$ cat config.mk
export PLATFORM = ihp-sg13g2
export DESIGN_NAME = multicycle_ctrl_fsm
export DESIGN_NICKNAME = d
export VERILOG_FILES = /design/src/rtl/multicycle_ctrl_fsm.sv
export SDC_FILE = /design/constraint.sdc
export NUM_CORES = 1
export LEC_CHECK = 0
export ABC_CLOCK_PERIOD_IN_PS = 1200
export BUFFER_PORTS_ARGS = -buffer_cell sg13g2_buf_4
export CORE_MARGIN = 25
export CORE_UTILIZATION = 53
export DETAILED_ROUTE_END_ITERATION = 16
export PLACE_DENSITY_LB_ADDON = 0.25
export SETUP_SLACK_MARGIN = 0.15
export SLEW_MARGIN = 20
export SYNTH_ARGS = -nofsm -noshare
export SYNTH_HDL_FRONTEND = slang
export SYNTH_SLANG_ARGS = --single-unit
$ cat constraint.sdc
create_clock -name clk -period 1.2 [get_ports clk]
set_input_delay 0.12 -clock clk [delete_from_list [all_inputs] [get_ports clk]]
set_output_delay 0.12 -clock clk [all_outputs]
set_load 0.02 [all_outputs]
$ cat src/rtl/multicycle_ctrl_fsm.sv
// Multi-cycle sequencing controller for the 16-bit MIPS datapath: steps each
// instruction through FETCH/DECODE/EXEC/MEM/WB and counts retired instructions.
module multicycle_ctrl_fsm #(
  parameter int CNT_W = 16
) (
  input  logic             clk,
  input  logic             rst,
  input  logic             run,
  input  logic [2:0]       opcode,
  input  logic             zero,
  input  logic             mem_ready,
  output logic             mem_req,
  output logic             mem_we,
  output logic             i_or_d,
  output logic             ir_write,
  output logic             pc_write,
  output logic [1:0]       pc_src,
  output logic             alu_src_a,
  output logic [1:0]       alu_src_b,
  output logic [1:0]       alu_op,
  output logic [1:0]       reg_dst,
  output logic [1:0]       mem_to_reg,
  output logic             reg_write,
  output logic             instr_done,
  output logic [CNT_W-1:0] retired_cnt,
  output logic [2:0]       state
);

  typedef enum logic [2:0] {
    S_IDLE   = 3'd0,
    S_FETCH  = 3'd1,
    S_DECODE = 3'd2,
    S_EXEC   = 3'd3,
    S_MEM    = 3'd4,
    S_WB     = 3'd5
  } state_t;

  localparam logic [2:0] OP_R    = 3'b000;
  localparam logic [2:0] OP_SLTI = 3'b001;
  localparam logic [2:0] OP_J    = 3'b010;
  localparam logic [2:0] OP_JAL  = 3'b011;
  localparam logic [2:0] OP_LW   = 3'b100;
  localparam logic [2:0] OP_SW   = 3'b101;
  localparam logic [2:0] OP_BEQ  = 3'b110;
  localparam logic [2:0] OP_ADDI = 3'b111;

  state_t state_q, state_d;
  logic   retire;

  always_ff @(posedge clk) begin
    if (rst) begin
      state_q     <= S_IDLE;
      retired_cnt <= '0;
    end else begin
      state_q <= state_d;
      if (retire) retired_cnt <= retired_cnt + 1'b1;
    end
  end

  assign state      = state_q;
  assign instr_done = retire;

  always_comb begin
    state_d    = state_q;
    retire     = 1'b0;
    mem_req    = 1'b0;
    mem_we     = 1'b0;
    i_or_d     = 1'b0;
    ir_write   = 1'b0;
    pc_write   = 1'b0;
    pc_src     = 2'b00;
    alu_src_a  = 1'b0;
    alu_src_b  = 2'b00;
    alu_op     = 2'b00;
    reg_dst    = 2'b00;
    mem_to_reg = 2'b00;
    reg_write  = 1'b0;

    case (state_q)
      S_IDLE: begin
        if (run) state_d = S_FETCH;
      end
      S_FETCH: begin
        mem_req   = 1'b1;
        alu_src_b = 2'b01;
        alu_op    = 2'b11;
        if (mem_ready) begin
          ir_write = 1'b1;
          pc_write = 1'b1;
          state_d  = S_DECODE;
        end
      end
      S_DECODE: begin
        alu_src_b = 2'b11;
        alu_op    = 2'b11;
        state_d   = S_EXEC;
        if (opcode == OP_J || opcode == OP_JAL) begin
          pc_write = 1'b1;
          pc_src   = 2'b10;
          retire   = 1'b1;
          if (opcode == OP_JAL) begin
            reg_write  = 1'b1;
            reg_dst    = 2'b10;
            mem_to_reg = 2'b10;
          end
        end
      end
      S_EXEC: begin
        alu_src_a = 1'b1;
        case (opcode)
          OP_R: state_d = S_WB;
          OP_ADDI: begin
            alu_src_b = 2'b10;
            alu_op    = 2'b11;
            state_d   = S_WB;
          end
          OP_LW, OP_SW: begin
            alu_src_b = 2'b10;
            alu_op    = 2'b11;
            state_d   = S_MEM;
          end
          OP_SLTI: begin
            alu_src_b = 2'b10;
            alu_op    = 2'b10;
            state_d   = S_WB;
          end
          OP_BEQ: begin
            alu_op   = 2'b01;
            pc_src   = 2'b01;
            pc_write = zero;
            retire   = 1'b1;
          end
          default: state_d = S_IDLE;  // jumps retire in DECODE and never get here
        endcase
      end
      S_MEM: begin
        mem_req = 1'b1;
        i_or_d  = 1'b1;
        mem_we  = (opcode == OP_SW);
        if (mem_ready) begin
          if (opcode == OP_SW) retire = 1'b1;
          else state_d = S_WB;
        end
      end
      S_WB: begin
        reg_write  = 1'b1;
        reg_dst    = (opcode == OP_R)  ? 2'b01 : 2'b00;
        mem_to_reg = (opcode == OP_LW) ? 2'b01 : 2'b00;
        retire     = 1'b1;
      end
      default: state_d = S_IDLE;
    endcase

    if (retire) state_d = run ? S_FETCH : S_IDLE;

    // Reset silences every control, including an access still waiting on memory.
    if (rst) begin
      retire     = 1'b0;
      mem_req    = 1'b0;
      mem_we     = 1'b0;
      i_or_d     = 1'b0;
      ir_write   = 1'b0;
      pc_write   = 1'b0;
      pc_src     = 2'b00;
      alu_src_a  = 1'b0;
      alu_src_b  = 2'b00;
      alu_op     = 2'b00;
      reg_dst    = 2'b00;
      mem_to_reg = 2'b00;
      reg_write  = 1'b0;
    end
  end

endmodule

==> results.md, run 1 <==
Floorplanning:
- The starting density of the core is 57.28%.
- The flow inserted 0 tap cells.
- The initialized floorplan defines 17 standard-cell rows.
- The die is 118.6 um wide.
- The area inside the core boundary is 4349 um2.
- In this run the count of I/O pins placed on the die edge is 45.
- The die is 118.6 um tall.
- The total die area is 14060 um2.

Placement:
- The pre-CTS setup slack is 46.77 ps.
- The count of buffers added on input and output ports is 44.
- Summing all placed instances gives a cell area of 3251 um2.
- The post-DP HPWL is 4561 um.
- After detailed placement, the design holds a cell count of 238.
- The final estimated routing congestion in global placement is 0.5636.

Detailed routing:
- The overall via count from detail_route is 1887.
- The final routed wirelength across all metal layers is 9496 um.
- The routed wire length per instance is 32.19 um.
- The number of nets with antenna violations after routing is 0.
- Before antenna repair, the detailed router went through 4 iterations.
- The via-per-instance ratio is 6.397.
- In the routed design, unresolved DRC markers number 0.
- After the first detailed-routing iteration, the DRC count stood at 245.

STA:
- For this run, the top clock speed supported by timing is 0.7497 GHz.
- The final-report max-slew violation count is 0.
- Setup violations remaining at the end of the flow were counted as 17.
- The clock period minus final worst setup slack is 1334 ps.
- The fraction of the cycle the final worst path needs is 111.2%.
- Setup slack on the critical path of the routed design comes to -133.9 ps.
- The worst slew slack as a fraction of its limit is 91.32%.
- Setup repair after global routing could not meet its margin everywhere.
- The number of max-fanout violations in the final report is 0.
- For the pin with the worst max-slew slack, the measured transition is 217.6 ps.
- Hold timing on the final database bottoms out at a slack of 108.6 ps.
- The count of final hold-check violations is 0.
- The clock skew after layout is 15.99 ps.

Setup path:
- Measured in cells, the most critical reg-to-reg path has a length of 7.
- STA puts the critical path data required time at 1280 ps.
- The worst setup path is of the flip-flop to flip-flop kind.
- The kind of start point of the critical path is a flip-flop.
- The data arrival time of the critical path is 1410 ps.
- In this run the worst path has a maximum fanout of 7.
- The type of destination of the critical path is a flip-flop.

Clock network:
- The H-tree was split into 2 levels.
- The clock reaches the later pin of the worst-skew pair after 210 ps.
- The tree built by TritonCTS fans out to 19 sinks.
- Clock-pin slew was measured on the worst setup and hold paths at 70 ps.
- The root buffer cell chosen for the clock tree is sg13g2_buf_2.
- The buffer depth of the longest clock path is 2.
- TritonCTS built the clock tree.
- The number of buffers created by CTS is 5.
- The hold buffer count at cts is 0.

Power and ir drop:
- In this run, flip-flops and latches consume 53.7% of the power.
- Of the total power, combinational logic draws 31.3%.
- In this run the static leakage power is 70.68 nW.
- IR analysis of the VDD net gives a maximum drop of 3330 uV.
- The cell-internal power is 1.226 mW.
- In this run the power density over the cells is 413.8 nW/um2.
- The switching power of the nets is 0.4455 mW.
- The clock network fraction of design power is 14.9%.
- The switching portion of total power is 26.66%.

Outcome:
- The final reports fail on setup timing.
- The run finished, with violations left.

GRT:
- The first global-routing pass estimated 10860 um of wire.
- In the global route stage, overall resource usage came out at 6.963%.
- The number of global-route vias before repair is 1620.
- Entering global routing, the biggest net connects 9 pins.
- The number of antenna violations at the first check in global routing came to 0.
- Global routing finished with a remaining overflow of 0.

Finish:
- Once layout is done, the placed cells without fillers occupy 4039 um2.
- At the end of the flow, the number of nets in the layout was 303.
- Cells fill 92.87% of the core in the end.
- After the flow finishes, the layout carries non-filler instances totaling 295.
- The share of final-layout standard cells stronger than drive strength 1 is 41.69%.
- The final antenna diode count is 0.
- The layout overhead on the synthesized area is 62.13%.

Run:
- Max-cap violations in this run came to 0.

Logic synthesis:
- The number of cells produced by synthesis is 170.
- The cell area that synthesis handed to floorplanning was 2491 um2.
- The synthesized design contains 19 register bits.
- The number of synthesis warnings is 1.
- Dividing the synthesized area by the synthesized cell count gives 14.65 um2.
- Sequential elements use 37.37% of the synthesized area.
- The post-synthesis cell type count is 33.

Min path:
- Along the worst hold path, the cell count comes to 2.
- The class of the most critical hold timing path is input pin to flip-flop.
-- power by group through the flow --
stage          clock network [mW]  registers, mW  logic (mW)
5_1_grt                     0.274          0.898       0.551
6_report                    0.250          0.898       0.524
3_3_place_gp                    0          0.916       0.303
4_1_cts                     0.239          0.900       0.392
3_5_place_dp                    0          0.917       0.316
2_1_floorplan                   0          0.916       0.211
-- synth_stat cells --
cell / n / area, um2
sg13g2_a21o_1: 4 / 50.80
sg13g2_a21oi_1: 8 / 72.58
sg13g2_a22oi_1: 3 / 32.55
sg13g2_and2_1: 1 / 9.072
sg13g2_and3_1: 1 / 12.70
sg13g2_and4_2: 1 / 16.33
sg13g2_buf_1: 3 / 21.77
sg13g2_buf_2: 2 / 18.14
sg13g2_buf_4: 3 / 43.55
sg13g2_buf_8: 3 / 70.76
sg13g2_dfrbpq_1: 19 / 930.8
sg13g2_dlygate4sd1_1: 1 / 14.52
sg13g2_inv_1: 12 / 65.32
sg13g2_mux2_1: 9 / 163.3
sg13g2_mux2_2: 1 / 19.96
sg13g2_nand2_1: 11 / 79.83
sg13g2_nand2_2: 1 / 10.89
sg13g2_nand2b_1: 3 / 27.22
sg13g2_nand3_1: 7 / 63.50
sg13g2_nand3b_1: 3 / 38.10
sg13g2_nand4_1: 5 / 54.43
sg13g2_nor2_1: 22 / 159.7
sg13g2_nor2b_1: 9 / 81.65
sg13g2_nor3_1: 6 / 54.43
sg13g2_nor4_1: 2 / 21.77
sg13g2_nor4_2: 3 / 65.32
sg13g2_o21ai_1: 10 / 90.72
sg13g2_or2_1: 5 / 45.36
sg13g2_or3_1: 6 / 76.20
sg13g2_or3_2: 1 / 14.52
sg13g2_tiehi: 1 / 7.258
sg13g2_xnor2_1: 2 / 29.03
sg13g2_xor2_1: 2 / 29.03
-- metal layers --
metal / vias up / wire [um] / global-route usage, %
Metal1: 824 / - / -
Metal2: 901 / 4533 / 18.40
Metal5: - / 15 / 0
Metal3: 160 / 3600 / 9.921
Metal4: 2 / 1347 / 0.6346
-- state kept, by name, summed over array words and instances (netlist names) --
| name | cells |
|---|---|
| retired_cnt | 16 |
| state | 3 |
-- cell families (layout without fill, tap and decap cells) --
| kind of cell | Yosys count | count (layout) | share of synthesized area (%) |
|---|---|---|---|
| other cells | 1 | 19 | 0.2913 |
| flops | 19 | 19 | 37.37 |
| mux | 10 | 10 | 7.356 |
| buf+inv | 24 | 131 | 9.396 |
| simple gates | 87 | 87 | 33.36 |
| xor+xnor | 4 | 4 | 2.331 |
| compound gates | 25 | 25 | 9.901 |
-- final timing paths --
kind,start,slack [ps],endpoint
worst max-delay path,state[1]$_SDFFE_PP0P_,-130,retired_cnt[15]$_SDFFE_PP0P_
worst min-delay path,mem_ready,110,state[2]$_SDFFE_PP0P_
worst max register to register,state[1]$_SDFFE_PP0P_,-130,retired_cnt[15]$_SDFFE_PP0P_
worst min register to register,retired_cnt[6]$_SDFFE_PP0P_,360,retired_cnt[6]$_SDFFE_PP0P_
-- layout by cell type, fill, tap and decap left out, drive strengths merged --
cell type	n
nor2b	9
or3	7
or2	5
nand2	12
xor2	2
and4	1
inv	13
nand3b	3
nand4	5
dfrbpq	19
and2	1
a22oi	3
a21o	4
xnor2	2
and3	1
nand2b	3
nand3	7
o21ai	10
nor4	5
buf	118
mux2	10
nor2	22
tiehi	19
nor3	6
a21oi	8
-- worst max-delay path, cell delays in order (launching register included) --
cell	delay, ps
sg13g2_dfrbpq_2	240
sg13g2_nand3b_1	140
sg13g2_nor2_1	130
sg13g2_a22oi_1	100
sg13g2_buf_1	90
sg13g2_buf_4	90
sg13g2_nor4_2	200
sg13g2_mux2_1	210
-- stage by stage --
step	TNS (ps)	total power [mW]
after floorplan	0	1.127
final	-641.3	1.671
after global placement	0	1.219
after detailed placement	0	1.233
after global routing	-2301	1.723
after CTS	0	1.531
-- timing repair --
action	CTS	global route
pin swaps	22	22
resized for setup	31	40
gates cloned	0	0
endpoints found under the setup margin	31	37
setup buffers	29	21
-- area by class of cell --
type | count | area [um2]
multi-input cells | 126 | 1419
clock inverters | 1 | 5.443
inverters | 12 | 72.58
clock buffers | 6 | 52.62
repair buffers | 112 | 1397
tie cells | 19 | 137.9
flip-flops and latches | 19 | 954.4
fillers | 94 | 310.3
No activity file was read; power rests on OpenSTA's default activity.
==> run 2: changes to the inputs <==
SETUP_SLACK_MARGIN = 0.3   (was 0.15)
SKIP_CTS_REPAIR_TIMING = 1   (was not set)
TNS_END_PERCENT = 20   (was not set)
==> run 2 against run 1 <==
Against the previous run: the run still ends with setup timing unresolved; wire length is 34% lower; clock-buffer cell count is 1 higher; critical path depth stayed put; setup slack better by 130 ps; sequential share of layout area is 2.5 points higher; largest power group unchanged; die area stayed put; fmax is 11% higher; non-clock buffer count is 25 lower; register-to-register slack better by 130 ps; clock skew is 0.88 ps lower; sequential cell count stayed put; global-route usage is 1.4 points lower.
==> results.md, run 2 (synthesis results as in run 1) <==
STA:
- The clock period minus final worst setup slack is 1200 ps (was 1334 ps).
- The transition time at the pin with the least slew margin came to 183.1 ps (was 217.6 ps).
- RSZ-0062 raised after global routing: true (unchanged).
- The final-report max-slew violation count is 0 (unchanged).
- The maximum operating frequency is 0.8332 GHz (was 0.7497 GHz).
- The minimum setup slack in the final design was -0.2101 ps (was -133.9 ps).
- The number of setup violations in the final report was 1 (was 17).
- The count of final hold-check violations came to 0 (unchanged).
- The number of max-fanout violations in the final report is 0 (unchanged).
- The worst slew slack as a fraction of its limit came to 92.70% (was 91.32%).
- The fraction of the cycle the final worst path needs was 100.0% (was 111.2%).
- The clock skew after layout is 15.10 ps (was 15.99 ps).

Power and ir drop:
- The ratio of total power to cell area is 421.0 nW/um2 (was 413.8 nW/um2).
- The switching power of the nets is 0.3628 mW (was 0.4455 mW).
- The cell-internal power is 1.169 mW (was 1.226 mW).
- The portion of total power attributed to sequential cells was 58.4% (was 53.7%).
- The post-layout total power is 1.532 mW (was 1.671 mW).
- The switching portion of total power is 23.69% (was 26.66%).
- The combinational group share of total power came to 25.4% (was 31.3%).
- The worst supply voltage drop on vdd is 11760 uV (was 3330 uV).
- The leakage power is 76.34 nW (was 70.68 nW).
- The clock network fraction of design power is 16.2% (was 14.9%).

Floorplanning:
- The floorplan die height is 118.6 um (unchanged).
- The number of top-level pins is 45 (unchanged).
- The area inside the core boundary is 4349 um2 (unchanged).
- The starting density of the core is 57.28% (unchanged).
- The width of the die is 118.6 um (unchanged).
- The number of core rows came to 17 (unchanged).
- The total die area is 14060 um2 (unchanged).
- The count of inserted tapcells is 0 (unchanged).

Placement:
- The count of buffers from port buffering came to 44 (unchanged).
- The final estimated routing congestion in global placement is 0.5540 (was 0.5636).
- The total instance count after detailed placement is 242 (was 238).
- The post-DP HPWL was 4663 um (was 4561 um).

GRT:
- The total routing usage reported by global routing is 5.583% (was 6.963%).
- The total global routing overflow is 0 (unchanged).
- The global-route wire length before repair is 8776 um (was 10860 um).
- The number of antenna violations at the first check in global routing is 0 (unchanged).
- The maximum number of pins on one net before global-route repair is 9 (unchanged).
- The number of global-route vias before repair is 1428 (was 1620).

Detailed routing:
- The final routed wirelength across all metal layers came to 6271 um (was 9496 um).
- The post-detailed-route DRC marker count came to 0 (unchanged).
- The number of nets with antenna violations after routing was 0 (unchanged).
- The via-per-instance ratio is 5.646 (was 6.397).
- The sum of Metal3 wire segment lengths after detailed routing is 2588 um (was 3600 um).
- The Metal2 wire length was 3392 um (was 4533 um).
- The routed wire length per instance is 23.14 um (was 32.19 um).
- The number of search-and-repair iterations in the first detailed-routing pass is 4 (unchanged).
- The Metal4 wirelength from detailed routing is 285 um (was 1347 um).
- The detailed router's first-iteration violation count is 110 (was 245).
- The overall via count from detail_route is 1530 (was 1887).

Finish:
- The final design utilization is 83.65% (was 92.87%).
- Top library cells by usage in the layout, fill and taps aside: sg13g2_buf_4 (41), sg13g2_buf_1 (33), sg13g2_tiehi (19), sg13g2_nor2_1 (17), sg13g2_buf_2 (16) (was sg13g2_buf_1 (41), sg13g2_buf_4 (34), sg13g2_buf_2 (26), sg13g2_tiehi (19)).
- The count of non-filler cells in the finished layout was 271 (was 295).
- The layout overhead on the synthesized area was 46.03% (was 62.13%).
- The register name with the most flops is retired_cnt (unchanged).
- The number of flip-flops under the largest register name came to 16 (unchanged).
- The final antenna diode count is 0 (unchanged).
- The most frequent standard cell in the layout excluding fill and tap cells is sg13g2_buf_4 (was sg13g2_buf_1).
- The share of final-layout standard cells stronger than drive strength 1 is 35.79% (was 41.69%).
- The final net count is 278 (was 303).

Clock network:
- The buffer depth of the longest clock path is 2 (unchanged).
- The number of buffers created by CTS is 5 (unchanged).
- The maximum level of the CTS H-tree is 2 (unchanged).
- The number of sinks handled by clock tree synthesis is 19 (unchanged).
- The root cell of the clock tree is sg13g2_buf_2 (unchanged).
- The clock latency reported for the late side of the worst-skew pair came to 190 ps (was 210 ps).
- The TritonCTS clock tree was done (unchanged).
- The clock transition at the registers of the reported paths is 70 ps (about the same).

Outcome:
- Violated checks: setup timing (unchanged).
- Result of the run: complete, but fails checks (unchanged).

Setup path:
- The data required time of the critical path is 1270 ps (was 1280 ps).
- The data arrival time of the critical path is 1270 ps (was 1410 ps).
- The type of destination of the critical path is a flip-flop (unchanged).
- The maximum fanout encountered on the critical timing path is 6 (was 7).
- The number of cell instances on the worst register-to-register path is 7 (unchanged).
- The kind of start point of the critical path is a flip-flop (unchanged).
- The class of the most critical setup path is flip-flop to flip-flop (unchanged).

Run:
- The number of max-cap violations is 0 (unchanged).

Min path:
- The depth of the worst hold-timing path is 2 (unchanged).
- The class of the most critical hold timing path is input pin to flip-flop (unchanged).
## run 2: changes by cell type in the layout (fill, tap and decap cells not counted), sizes merged
cell,previous run,this run
buf,118,94
## run 2: metrics by stage
| step | hold slack [ps] | setup slack, ps | cell area [um2] | setup TNS [ps] |
|---|---|---|---|---|
| 2_1_floorplan | 188.9 | 123.3 | 2680 | 0 |
| 3_3_place_gp | 302.7 | 48.53 | 3293 | 0 |
| 3_5_place_dp | 299.4 | -16.14 | 3293 | -41.11 |
| 4_1_cts | 86.04 | -57.58 | 3358 | -130.9 |
| 5_1_grt | 67.66 | -74.63 | 3638 | -702.5 |
| 6_report | 88.70 | -0.2101 | 3638 | -0.2101 |
## run 2: final timing paths
check / start / to / slack [ps]
setup reg to reg: state[0]$_SDFFE_PP0P_ / retired_cnt[8]$_SDFFE_PP0P_ / -0.2
hold reg to reg: retired_cnt[2]$_SDFFE_PP0P_ / retired_cnt[2]$_SDFFE_PP0P_ / 340
setup / recovery: state[0]$_SDFFE_PP0P_ / retired_cnt[8]$_SDFFE_PP0P_ / -0.2
hold / removal: mem_ready / state[2]$_SDFFE_PP0P_ / 90
## run 2: critical path, stage by stage (launching register included)
cell and delay [ps]:
sg13g2_dfrbpq_2 230, sg13g2_buf_2 100, sg13g2_a21o_1 130, sg13g2_a22oi_1 120, sg13g2_buf_2 150, sg13g2_buf_1 100
sg13g2_or3_2 170, sg13g2_a21oi_2 70
## run 2: power groups by stage
stage               clock network [mW]  logic [mW]  registers [mW]
CTS                              0.253       0.321           0.900
global placement                     0       0.307           0.915
detailed placement                   0       0.320           0.916
finish                           0.248       0.389           0.895
global route                     0.279       0.425           0.894
floorplan                            0       0.213           0.916
## run 2: layout make-up
cell class	instances	area, um2
Multi-Input combinational cell	126	1404
Timing Repair Buffer	87	1014
Sequential cell	19	950.7
Fill cell	161	711.2
Tie cell	19	137.9
Inverter	12	65.32
Clock buffer	7	59.88
Clock inverter	1	5.443
## run 2: routing by layer
layer / vias up / GRT usage (%) / share of wire [%]
Metal1: 772 / - / -
Metal2: 695 / 14.09 / 54
Metal3: 61 / 8.850 / 41
Metal4: 2 / 0 / 4.5
Metal5: - / 0 / 0.064
